### src/rtl/perf_event_dump_if.sv
// Byte stream from the event dumper to the UART TX FIFO (valid/ready).
interface perf_event_dump_if;
  logic [7:0] tx_data;
  logic       tx_valid;
  logic       tx_ready;

  modport master (output tx_data, output tx_valid, input tx_ready);
  modport slave  (input tx_data, input tx_valid, output tx_ready);
endinterface

### src/rtl/perf_event_dump.sv
// Counts rising edges on event strobes and streams periodic or triggered
// snapshots as ASCII hex text frames: <tag><hex digits>... CR LF.
module perf_event_dump #(
  parameter int unsigned NUM_CH      = 8,
  parameter int unsigned CNT_W       = 16,
  parameter int unsigned PERIOD      = 60000,
  parameter int unsigned CLR_ON_SNAP = 0,
  parameter logic [7:0]  TAG_BASE    = 8'h61
) (
  input  logic              clk,
  input  logic              rstn,
  input  logic [NUM_CH-1:0] evt_i,
  input  logic              trig_i,
  input  logic              clr_i,
  perf_event_dump_if.master tx,
  output logic              busy_o,
  output logic              overrun_o
);

  localparam int unsigned NIB   = CNT_W / 4;
  localparam int unsigned NIB_W = (NIB > 1) ? $clog2(NIB) : 1;
  localparam int unsigned CH_W  = (NUM_CH > 1) ? $clog2(NUM_CH) : 1;
  localparam int unsigned TMR_W = $clog2(PERIOD);
  localparam logic [CNT_W-1:0] CNT_MAX  = '1;
  localparam logic [TMR_W-1:0] TMR_LAST = TMR_W'(PERIOD - 1);
  localparam logic [CH_W-1:0]  CH_LAST  = CH_W'(NUM_CH - 1);
  localparam logic [NIB_W-1:0] NIB_LAST = NIB_W'(NIB - 1);

  typedef enum logic [2:0] {S_IDLE, S_TAG, S_DIGIT, S_CR, S_LF} state_e;

  state_e                         state_q, state_d;
  logic [CH_W-1:0]                ch_q, ch_d;
  logic [NIB_W-1:0]               nib_q, nib_d;
  logic [NUM_CH-1:0]              prev_q, prev_d;
  logic [NUM_CH-1:0][CNT_W-1:0]   cnt_q, cnt_d, cnt_inc;
  logic [NUM_CH-1:0][CNT_W-1:0]   shadow_q, shadow_d;
  logic [TMR_W-1:0]               timer_q, timer_d;
  logic                           overrun_q, overrun_d;
  logic [7:0]                     tx_data_q, tx_data_d;
  logic                           tx_valid_q, tx_valid_d;
  logic                           busy_q, busy_d;
  logic [NUM_CH-1:0]              rise;
  logic                           snap_req, snap, fire;
  logic [CNT_W-1:0]               word;
  logic [3:0]                     nib_v;

  assign fire = tx_valid_q & tx.tx_ready;

  // Edge detect, saturating counters, snapshot timer and overrun flag
  always_comb begin
    prev_d    = evt_i;
    rise      = evt_i & ~prev_q;
    timer_d   = (timer_q == TMR_LAST) ? '0 : timer_q + TMR_W'(1);
    snap_req  = trig_i | (timer_q == TMR_LAST);
    snap      = snap_req && (state_q == S_IDLE);
    shadow_d  = shadow_q;
    cnt_inc   = cnt_q;
    cnt_d     = cnt_q;
    for (int k = 0; k < NUM_CH; k++) begin
      if (rise[k] && (cnt_q[k] != CNT_MAX)) cnt_inc[k] = cnt_q[k] + CNT_W'(1);
      if (clr_i)                              cnt_d[k] = '0;
      else if (snap && (CLR_ON_SNAP != 0))    cnt_d[k] = CNT_W'(rise[k]);
      else                                    cnt_d[k] = cnt_inc[k];
    end
    if (snap) shadow_d = cnt_inc;
    overrun_d = overrun_q;
    if (clr_i)                             overrun_d = 1'b0;
    else if (snap_req && state_q != S_IDLE) overrun_d = 1'b1;
  end

  // Frame sequencer: next state and byte position
  always_comb begin
    state_d = state_q;
    ch_d    = ch_q;
    nib_d   = nib_q;
    case (state_q)
      S_IDLE: if (snap) begin
        state_d = S_TAG;
        ch_d    = '0;
        nib_d   = '0;
      end
      S_TAG: if (fire) begin
        state_d = S_DIGIT;
        nib_d   = '0;
      end
      S_DIGIT: if (fire) begin
        if (nib_q == NIB_LAST) begin
          nib_d = '0;
          if (ch_q == CH_LAST) state_d = S_CR;
          else begin
            state_d = S_TAG;
            ch_d    = ch_q + CH_W'(1);
          end
        end else begin
          nib_d = nib_q + NIB_W'(1);
        end
      end
      S_CR:    if (fire) state_d = S_LF;
      S_LF:    if (fire) state_d = S_IDLE;
      default: state_d = S_IDLE;
    endcase
  end

  // Output byte for the upcoming state, so outputs come straight from flops
  always_comb begin
    tx_valid_d = (state_d != S_IDLE);
    busy_d     = (state_d != S_IDLE);
    word       = shadow_d[ch_d];
    nib_v      = '0;
    for (int i = 0; i < NIB; i++) begin
      if (nib_d == NIB_W'(i)) nib_v = word[4*(NIB-1-i) +: 4];
    end
    tx_data_d = '0;
    case (state_d)
      S_TAG:   tx_data_d = TAG_BASE + 8'(ch_d);
      S_DIGIT: tx_data_d = (nib_v < 4'd10) ? 8'h30 + 8'(nib_v) : 8'h37 + 8'(nib_v);
      S_CR:    tx_data_d = 8'h0D;
      S_LF:    tx_data_d = 8'h0A;
      default: tx_data_d = '0;
    endcase
  end

  always_ff @(posedge clk) begin
    if (!rstn) state_q <= S_IDLE;
    else       state_q <= state_d;
  end

  always_ff @(posedge clk) begin
    if (!rstn) begin
      ch_q       <= '0;
      nib_q      <= '0;
      prev_q     <= '0;
      cnt_q      <= '0;
      shadow_q   <= '0;
      timer_q    <= '0;
      overrun_q  <= 1'b0;
      tx_data_q  <= '0;
      tx_valid_q <= 1'b0;
      busy_q     <= 1'b0;
    end else begin
      ch_q       <= ch_d;
      nib_q      <= nib_d;
      prev_q     <= prev_d;
      cnt_q      <= cnt_d;
      shadow_q   <= shadow_d;
      timer_q    <= timer_d;
      overrun_q  <= overrun_d;
      tx_data_q  <= tx_data_d;
      tx_valid_q <= tx_valid_d;
      busy_q     <= busy_d;
    end
  end

  assign tx.tx_data  = tx_data_q;
  assign tx.tx_valid = tx_valid_q;
  assign busy_o      = busy_q;
  assign overrun_o   = overrun_q;

endmodule
### src/flat_wrapper.sv
// flat-port wrapper written by rule: the top's interface ports become plain ports
module perf_event_dump_flat 
#(
  parameter int unsigned NUM_CH      = 8,
  parameter int unsigned CNT_W       = 16,
  parameter int unsigned PERIOD      = 60000,
  parameter int unsigned CLR_ON_SNAP = 0,
  parameter logic [7:0]  TAG_BASE    = 8'h61
)
  (clk, rstn, evt_i, trig_i, clr_i, busy_o, overrun_o, tx_tx_data, tx_tx_valid, tx_tx_ready);
  perf_event_dump_if tx_i ();
  input  logic clk;
  input  logic rstn;
  input  logic [NUM_CH-1:0] evt_i;
  input  logic trig_i;
  input  logic clr_i;
  output logic busy_o;
  output logic overrun_o;
  output wire logic [$bits(tx_i.tx_data)-1:0] tx_tx_data;
  output wire logic [$bits(tx_i.tx_valid)-1:0] tx_tx_valid;
  input wire logic [$bits(tx_i.tx_ready)-1:0] tx_tx_ready;
  assign tx_tx_data = tx_i.tx_data;
  assign tx_tx_valid = tx_i.tx_valid;
  assign tx_i.tx_ready = tx_tx_ready;
  perf_event_dump #(.NUM_CH(NUM_CH), .CNT_W(CNT_W), .PERIOD(PERIOD), .CLR_ON_SNAP(CLR_ON_SNAP), .TAG_BASE(TAG_BASE)) u_core (.clk(clk), .rstn(rstn), .evt_i(evt_i), .trig_i(trig_i), .clr_i(clr_i), .tx(tx_i), .busy_o(busy_o), .overrun_o(overrun_o));
endmodule
### config.mk
export PLATFORM = asap7
export DESIGN_NAME = perf_event_dump_flat
export DESIGN_NICKNAME = d
export VERILOG_FILES = /design/src/rtl/perf_event_dump_if.sv /design/src/rtl/perf_event_dump.sv /design/src/flat_wrapper.sv
export SDC_FILE = /design/constraint.sdc
export NUM_CORES = 1
export LEC_CHECK = 0
export ABC_CLOCK_PERIOD_IN_PS = 484
export BUFFER_PORTS_ARGS = -buffer_cell BUFx2_ASAP7_75t_R
export CORE_UTILIZATION = 45
export CORNER = TC
export CTS_CLUSTER_SIZE = 10
export DETAILED_ROUTE_END_ITERATION = 10
export HOLD_SLACK_MARGIN = 5.0
export PLACE_DENSITY = 0.7
export REMOVE_ABC_BUFFERS = 1
export SYNTH_ARGS = -nofsm -noshare
export SYNTH_HDL_FRONTEND = slang
export SYNTH_SLANG_ARGS = --single-unit
### constraint.sdc
# times in ps, capacitances in fF
create_clock -name clk -period 484 [get_ports clk]
set_clock_uncertainty 20 [all_clocks]
set_input_delay 48.4 -clock clk [delete_from_list [all_inputs] [get_ports clk]]
set_output_delay 48.4 -clock clk [all_outputs]
set_load 2 [all_outputs]
==> results.json, run 1 <==
{
  "crit_path_max_incr_delay_ps": 58,
  "drt-vias-per-instance": 7.91,
  "clock_path_buffers": 3,
  "ir_drop_mv": 3.48,
  "nets": 1717,
  "first_iter_violations": 390,
  "dp_hpwl_mm": 3.21,
  "grtUsageTotal_pct": 9.43,
  "fp-row-count": 80,
  "core-area_um2": 470,
  "layout-drive-gt1-share_pct": 41.3,
  "max_freq_mhz": 2070,
  "crit_fanout": 8,
  "power_density_nw_per_um2": 7320,
  "critPathBufInv": 5,
  "dr.pass1.iters": 4,
  "num_vias": 14760,
  "cts_tree": "done",
  "clk_pin_slew_worst_paths_ps": 11,
  "startpoint_type": "flip-flop",
  "tightestPinTransition_ps": 220,
  "cts_htree_levels": 2,
  "timing.setup.critical_path_class": "reg -> reg",
  "mostFrequentLayoutCells": "DFFHQNx1 (296), AND2x2 (161), NAND2x1 (132), OA211x2 (122), BUFx3 (112)",
  "setup_viol": 0,
  "finalMaxSlewViolations": 0,
  "arrival_ps": 533,
  "relSlewSlack_pct": 31.3,
  "synth_seq_area_share_pct": 40.5,
  "ys_types": 46,
  "gp_congestion": 0.668,
  "drc": 0,
  "synth.cell_area_um2": 214,
  "cp-end-kind": "flip-flop",
  "hold_start": "trig_i",
  "wirelength_m2_mm": 1.81,
  "r2r-start": "u_core.nib_q[0]",
  "crit_chain": "INVx1, AND4x2, BUFx3, AO21x1, BUFx6f, NAND2x1, BUFx3, AND4x1, OR4x1, AO33x2, OA31x2, BUFx3, NOR3x1, OA31x2",
  "dieArea_um2": 566,
  "grt_pass1_wl_mm": 6.91,
  "final_core_util_pct": 50.9,
  "finalCritPeriodShare_pct": 99.6,
  "avgSynthCellArea_um2": 0.135,
  "min_path_type": "in -> reg",
  "synth_ff_type": "DFFHQNx1",
  "clk_latency_ps": 89,
  "rsz0062_at_grt": "yes",
  "start_util_pct": 45.5,
  "setup_ws_ps": 1.87,
  "drv_cap": 0,
  "status": "finished clean",
  "nFillCells": 2239,
  "syn2layout_area_growth_pct": 11.9,
  "synth_cells": 1584,
  "wl_per_cell_um": 2.39,
  "grt_pass1_vias": 13315,
  "path_common_cell": "BUFx3",
  "finalHoldViolations": 0,
  "wl_m4_um": 425,
  "yosys_register_bits": 297,
  "die_h_um": 23.8,
  "crit_slowest_cell": "DFFHQNx1",
  "pin_count": 24,
  "root_buffer": "BUFx8",
  "crit_path_start": "u_core.nib_q[0]",
  "die_x_um": 23.8,
  "drtAntennaViolNets": 0,
  "crit_family": "simple AND/OR/NAND/NOR gates",
  "grt_max_degree": 74,
  "route.m3.wl_mm": 2.08,
  "min_period_ps": 482,
  "register_area_um2": 86.6,
  "mostFrequentLayoutCell": "DFFHQNx1",
  "cts_sinks": 297,
  "drt-total-wl_mm": 4.46,
  "multiInputGateArea_um2": 116,
  "pre_cts_ws_ps": -13.7,
  "port_buffers": 22,
  "antenna_cells": 0,
  "grt.overflow.total": 0,
  "synth-async-reset-ratio_pct": 0,
  "worstPathRequired_ps": 535,
  "cts_buffers": 35,
  "power.leakage_uw": 0.238,
  "yosysWarningCount": 1
}
[final timing paths]
kind,endpoint,slack (ps),cells past startpoint
worst min-delay path,u_core.shadow_q[12],10,4
worst max register to register,u_core.tx.tx_data[0],2,14
worst max-delay path,u_core.tx.tx_data[0],2,14
worst min register to register,u_core.shadow_q[12],43,2
[per-layer routing]
layer	part of all wire, %	vias to the layer above	track usage (%)
M7	0	-	0
M6	0.067	0	0
M5	3.1	4	2.49
M4	9.5	109	2.17
M3	47	862	18.1
M2	41	8001	23.4
M1	-	5784	-
[cell usage after synthesis (2+ instances only)]
cell type / n / share of area [%]
DFFHQNx1: 297 / 41
AND2x2: 162 / 6.6
NAND2x1: 133 / 5.4
OA211x2: 122 / 6.7
OR3x1: 98 / 4.0
BUFx2: 86 / 2.9
OR4x1: 82 / 3.9
INVx1: 78 / 1.6
NOR2x1: 65 / 2.7
OA21x2: 61 / 2.9
AO21x1: 57 / 2.3
XOR2x2: 49 / 3.7
AND3x1: 46 / 1.9
OAI21x1: 36 / 2.0
OR2x2: 36 / 1.5
AOI21x1: 30 / 1.6
AND4x1: 25 / 1.2
NOR3x1: 19 / 1.4
XNOR2x2: 18 / 1.4
OR5x1: 13 / 0.71
AO32x1: 8 / 0.44
AO221x1: 7 / 0.48
BUFx6f: 7 / 0.48
OA31x2: 6 / 0.61
BUFx3: 5 / 0.20
AO211x2: 4 / 0.44
AO31x2: 4 / 0.44
OA22x2: 4 / 0.27
AO22x1: 3 / 0.18
AOI211x1: 3 / 0.25
AOI221x1: 3 / 0.29
INVx2: 2 / 0.055
OR4x2: 2 / 0.11
[report_power, final]
| part | total [µW] | switching (µW) | leakage (µW) | internal [µW] |
|---|---|---|---|---|
| registers | 796 | 21.6 | 0.0659 | 774 |
| logic | 180 | 95.7 | 0.155 | 84.1 |
| clock network | 775 | 283 | 0.0179 | 492 |
| total | 1750 | 400 | 0.238 | 1350 |
[registers in the layout (all words and copies together) (netlist names), 2 cells and up]
name and flops:
u_core.ch_q 3, u_core.cnt_q 128, u_core.nib_q 2, u_core.prev_q 8, u_core.shadow_q 128, u_core.state_q 3, u_core.timer_q 16, u_core.tx.tx_data 7
[repair_timing]
item | 4_1_cts | 5_1_grt
gates resized for setup | 5 | 13
setup buffers | 1 | 11
pin swaps | 1 | 19
endpoints found under the setup margin | 6 | 7
hold endpoints to repair | 17 | 0
gates cloned | 1 | 2
hold buffers | 26 | 0
[per-stage QoR]
step,std cells,hold WS [ps],total power [µW],TNS [ps],instance area [µm²]
2_1_floorplan,1485,30.3,957,-54980,206
3_3_place_gp,1786,43.2,981,-13.0,224
3_5_place_dp,1786,43.1,982,-42.2,224
4_1_cts,1852,7.73,1750,0,238
5_1_grt,1865,9.11,1790,-2.65,239
6_report,1865,10.2,1750,0,239
[cell families (layout without fill, tap and decap cells)]
| group | count (synthesis) | count (layout) | share of synthesized area [%] |
|---|---|---|---|
| xor+xnor | 68 | 68 | 5.11 |
| other cells | 1 | 1 | 0.0205 |
| compound gates | 352 | 353 | 19.2 |
| simple gates | 686 | 687 | 29.8 |
| buf+inv | 180 | 299 | 5.35 |
| flops | 297 | 297 | 40.5 |
[tightest hold or removal path, cell delays in order]
cell     delay, ps
BUFx2           18
INVx1           15
AO221x1         30
AND3x1          18
[final cells by class]
cell class	instances	area share, %
Clock buffer	38	4.74
Inverter	81	1.51
Multi-Input combinational cell	1108	48.6
Sequential cell	297	36.2
Tap cell	160	1.95
Tie cell	1	0.0183
Timing Repair Buffer	180	6.93
No activity file was read; power rests on OpenSTA's default activity.
==> run 2, diff against run 1 <==
- CAP_MARGIN: unset -> 20
- CTS_BUF_LIST: unset -> BUFx8_ASAP7_75t_R
==> results.json, run 2 (synthesized netlist as in run 1, its figures left out) <==
{
  "antenna_cells": 0,
  "clock_path_buffers": 3,
  "nets": 1709,
  "num_vias": 14658,
  "timing.setup.critical_path_class": "reg -> reg",
  "status": "finished clean",
  "root_buffer": "BUFx8",
  "start_util_pct": 45.5,
  "grt_pass1_vias": 13234,
  "setup_ws_ps": 2.14,
  "clk_pin_slew_worst_paths_ps": 14,
  "drt-vias-per-instance": 7.84,
  "fp-row-count": 80,
  "min_period_ps": 482,
  "clkPwrFrac_pct": 35.0,
  "port_buffers": 22,
  "pin_count": 24,
  "dp.cells": 1786,
  "rsz0062_at_grt": "yes",
  "first_iter_violations": 368,
  "clk_latency_ps": 83,
  "cts_buffers": 37,
  "p_comb_share_pct": 11.9,
  "p_sw_uw": 361,
  "fin_cells": 1869,
  "startpoint_type": "flip-flop",
  "power_density_nw_per_um2": 6360,
  "grt_max_degree": 74,
  "p_int_uw": 1130,
  "rrSetupSlack_ps": 2,
  "finalHoldViolations": 0,
  "drc": 0,
  "mostFrequentLayoutCell": "DFFHQNx1",
  "core-area_um2": 470,
  "hold_start": "clr_i",
  "r2r_cells": 12,
  "crit_fanout": 5,
  "power.leakage_uw": 0.228,
  "dieArea_um2": 566,
  "ir_drop_mv": 3.21,
  "pre_cts_ws_ps": -13.7,
  "max_freq_mhz": 2080,
  "cts_sinks": 297,
  "relSlewSlack_pct": 31.0,
  "grt.overflow.total": 0,
  "drtAntennaViolNets": 0,
  "grtUsageTotal_pct": 9.36,
  "holdPathEnd": "u_core.cnt_q[76]",
  "arrival_ps": 531,
  "p_seq_share_pct": 53.1,
  "finalCritPeriodShare_pct": 99.6,
  "cts_htree_levels": 2,
  "min_path_type": "in -> reg",
  "dp_hpwl_mm": 3.21,
  "die_x_um": 23.8,
  "grt_pass1_wl_mm": 6.87,
  "mostFrequentLayoutCells": "DFFHQNx1 (296), AND2x2 (160), NAND2x1 (132), OA211x2 (122), BUFx3 (106)",
  "cts_tree": "done",
  "tightestPinTransition_ps": 221,
  "drv_cap": 0,
  "setup_viol": 0,
  "worstPathRequired_ps": 533,
  "r2r-start": "u_core.nib_q[0]",
  "dr.pass1.iters": 4,
  "die_h_um": 23.8,
  "switching_share_pct": 24.2,
  "finalMaxSlewViolations": 0,
  "wl_per_cell_um": 2.35,
  "cp-end-kind": "flip-flop",
  "layout-drive-gt1-share_pct": 40.8,
  "gp_congestion": 0.668,
  "reg_top3": "u_core.cnt_q x128, u_core.shadow_q x128, u_core.timer_q x16",
  "hold_depth": 4,
  "r2r-end": "u_core.tx.tx_data[0]",
  "syn2layout_area_growth_pct": 9.59,
  "drt-total-wl_mm": 4.40
}
run 2: changes by cell type in the layout (fill, tap and decap cells not counted), sizes merged:
cell and delta:
OR4 -1, BUF -8, INV +13
run 2: routing by layer:
layer	routed length (µm)	track usage [%]
M2	1820	23.2
M3	2040	17.9
M4	401	2.32
M5	130	2.46
M6	6	0
M7	0	0
run 2: worst max-delay path by stage:
stage,cells past startpoint,end,start,slack (ps)
final,12,u_core.tx.tx_data[0],u_core.nib_q[0],2
after global routing,12,u_core.tx.tx_data[0],u_core.nib_q[0],-4
after CTS,13,u_core.tx.tx_data[6],u_core.timer_q[3],3
after detailed placement,14,u_core.tx.tx_data[6],u_core.state_q[1],-14
after global placement,14,u_core.tx.tx_data[6],u_core.state_q[1],-7
after floorplan,9,u_core.tx.tx_data[0],u_core.state_q[1],-685
run 2: area by class of cell:
cell class / instances / area, µm²
well taps: 160 / 4.67
inverters: 81 / 3.60
flip-flops and latches: 297 / 86.6
fillers: 2288 / 236
repair buffers: 171 / 15.6
clock buffers: 39 / 6.82
tie cells: 1 / 0.0437
multi-input cells: 1107 / 116
clock inverters: 13 / 0.612
run 2: critical path, cell delays in order (launching register included):
cell      delay [ps]
DFFHQNx1          61
INVx1             19
AND4x2            49
AOI211x1          27
BUFx3             26
AOI211x1          39
AO211x2           43
AND4x1            31
OA211x2           28
OA22x2            24
AND4x2            45
OA21x2            27
OA31x2            26
run 2: timing repair:
item                                    4_1_cts  5_1_grt
hold endpoints to repair                     14        0
hold buffers                                 25        0
setup buffers                                 1        4
resized for setup                             4        8
pin swaps                                     1       11
gates cloned                                  1        0
endpoints found under the setup margin        6        6
run 2: power by group through the flow:
stage | sequential (µW) | clock (µW) | combinational [µW]
global route | 791 | 552 | 186
finish | 791 | 522 | 177
floorplan | 807 | 0 | 150
CTS | 791 | 529 | 175
detailed placement | 812 | 0 | 169
global placement | 813 | 0 | 168
run 2: per-stage QoR:
stage | setup TNS, ps | cell area [µm²] | utilization (%) | hold WS [ps] | power (µW)
finish | 0 | 234 | 49.8 | 9.15 | 1490
global route | -5.48 | 234 | 49.8 | 8.83 | 1530
CTS | 0 | 233 | 49.7 | 7.66 | 1490
detailed placement | -42.2 | 224 | 47.6 | 43.1 | 982
global placement | -13.0 | 224 | 47.6 | 43.2 | 981
floorplan | -54980 | 206 | - | 30.3 | 957
==> run 3, diff against run 2 <==
- ABC_CLOCK_PERIOD_IN_PS: 484 -> unset
- CORE_ASPECT_RATIO: unset -> 0.5
==> results.json, run 3 (synthesized netlist as in run 1, its figures left out) <==
{
  "gp_congestion": 0.668,
  "wl_per_cell_um": 2.41,
  "m4_usage_pct": 2.94,
  "drt-total-wl_mm": 4.51,
  "timing.setup.critical_path_class": "reg -> reg",
  "rsz0062_at_grt": "yes",
  "fp-row-count": 56,
  "cts_htree_levels": 2,
  "clk_pin_slew_worst_paths_ps": 15,
  "power_density_nw_per_um2": 6260,
  "core-area_um2": 465,
  "mostFrequentLayoutCells": "DFFHQNx1 (297), AND2x2 (159), NAND2x1 (132), OA211x2 (122), BUFx3 (121)",
  "cts_sinks": 297,
  "setup_viol": 0,
  "m3_usage_pct": 16.6,
  "relSlewSlack_pct": 32.2,
  "finalMaxSlewViolations": 0,
  "multiInputGateArea_um2": 116,
  "cts_tree": "done",
  "nets": 1737,
  "die_x_um": 32.8,
  "min_period_ps": 480,
  "grt_use_m2_pct": 24.5,
  "cp-end-kind": "flip-flop",
  "crit_path_max_incr_delay_ps": 53,
  "port_buffers": 22,
  "final_core_util_pct": 50.9,
  "drc": 0,
  "min_path_type": "in -> reg",
  "register_area_um2": 86.6,
  "grt_pass1_vias": 13060,
  "power.leakage_uw": 0.235,
  "root_buffer": "BUFx8",
  "die_h_um": 17.4,
  "grt.overflow.total": 0,
  "wl_m4_um": 506,
  "crit_fanout": 7,
  "setup_ws_ps": 4.42,
  "dieArea_um2": 571,
  "nFillCells": 2273,
  "layout-drive-gt1-share_pct": 42.0,
  "mostFrequentLayoutCell": "DFFHQNx1",
  "startpoint_type": "flip-flop",
  "finalSetupTns_ps": 0,
  "fin_cells": 1869,
  "clk_latency_ps": 81,
  "grtUsageTotal_pct": 9.30,
  "finalHoldViolations": 0,
  "cts_buffers": 36,
  "grt_pass1_wl_mm": 6.83,
  "pre_cts_ws_ps": -9.03,
  "route.m3.wl_mm": 1.91,
  "drv_cap": 0,
  "dp_hpwl_mm": 3.27,
  "worstPathRequired_ps": 531,
  "reg_top3": "u_core.cnt_q x128, u_core.shadow_q x128, u_core.timer_q x16",
  "antenna_cells": 0,
  "dp.cells": 1785,
  "drt-vias-per-instance": 7.94,
  "dr.pass1.iters": 4,
  "crit_chain": "OR4x1, NOR3x1, AO31x2, AND2x4, BUFx12f, BUFx6f, OR3x1, AND4x1, OA211x2, OA22x2, AND4x2, OA21x2, OA31x2",
  "wirelength_m2_mm": 1.98,
  "start_util_pct": 45.9,
  "grt_max_degree": 107,
  "drtAntennaViolNets": 0,
  "max_freq_mhz": 2090,
  "clock_path_buffers": 3,
  "syn2layout_area_growth_pct": 10.8,
  "status": "finished clean",
  "finalCritPeriodShare_pct": 99.1,
  "arrival_ps": 527,
  "tightestPinTransition_ps": 217,
  "busiest_layer": "M2",
  "crit_slowest_cell": "DFFHQNx1",
  "num_vias": 14845,
  "pin_count": 24,
  "hold_ws_ps": 13.3,
  "ir_drop_mv": 2.28,
  "first_iter_violations": 371
}
[run 3: cell count changes in the layout (fill, tap and decap cells not counted), moves of 2 or more]
| cell | before | now |
|---|---|---|
| BUFx4f | 0 | 5 |
| INVx2 | 5 | 2 |
| BUFx12f | 2 | 4 |
| INVx1 | 88 | 81 |
| BUFx6f | 17 | 24 |
| BUFx3 | 106 | 121 |
[run 3: area by class of cell]
cell class,count,area share [%]
Clock inverter,4,0.191
Sequential cell,297,36.6
Tap cell,141,1.74
Timing Repair Buffer,200,8.05
Multi-Input combinational cell,1107,49.1
Clock buffer,38,2.81
Inverter,81,1.52
Tie cell,1,0.0185
[run 3: metrics by stage]
stage	cell area [µm²]	power (µW)
global route	237	1520
CTS	234	1480
global placement	225	982
finish	237	1480
detailed placement	225	982
floorplan	206	957
[run 3: path summary, 6_finish.rpt]
check | start | end | slack [ps] | cells past startpoint
max | u_core.timer_q[0] | u_core.tx.tx_data[0] | 4 | 13
min reg2reg | u_core.shadow_q[12] | u_core.shadow_q[12] | 46 | 2
max reg2reg | u_core.timer_q[0] | u_core.tx.tx_data[0] | 4 | 13
min | evt_i[1] | u_core.cnt_q[16] | 13 | 5
[run 3: power by group]
part / internal (µW) / leakage [µW] / switching (µW)
registers: 769 / 0.0658 / 22.7
logic: 87.5 / 0.160 / 96.0
clock network: 268 / 0.00929 / 241
[run 3: worst max-delay path, delay by kind of cell (launching register included)]
kind | cells | cell delay (ps)
compound gates | 5 | 146
simple gates | 6 | 202
buf+inv | 2 | 38
flops | 1 | 53
[run 3: per-layer routing]
metal	share of wire, %	vias to the layer above
M1	-	5822
M7	0	-
M3	42	878
M6	0.089	0
M5	2.4	8
M4	11	117
M2	44	8020
[run 3: repair_timing]
action	4_1_cts	5_1_grt
resized for setup	2	36
hold endpoints to repair	13	0
setup buffers	1	13
setup endpoints to repair	4	7
pin swaps	0	19
hold buffers	24	0
cloned	0	4
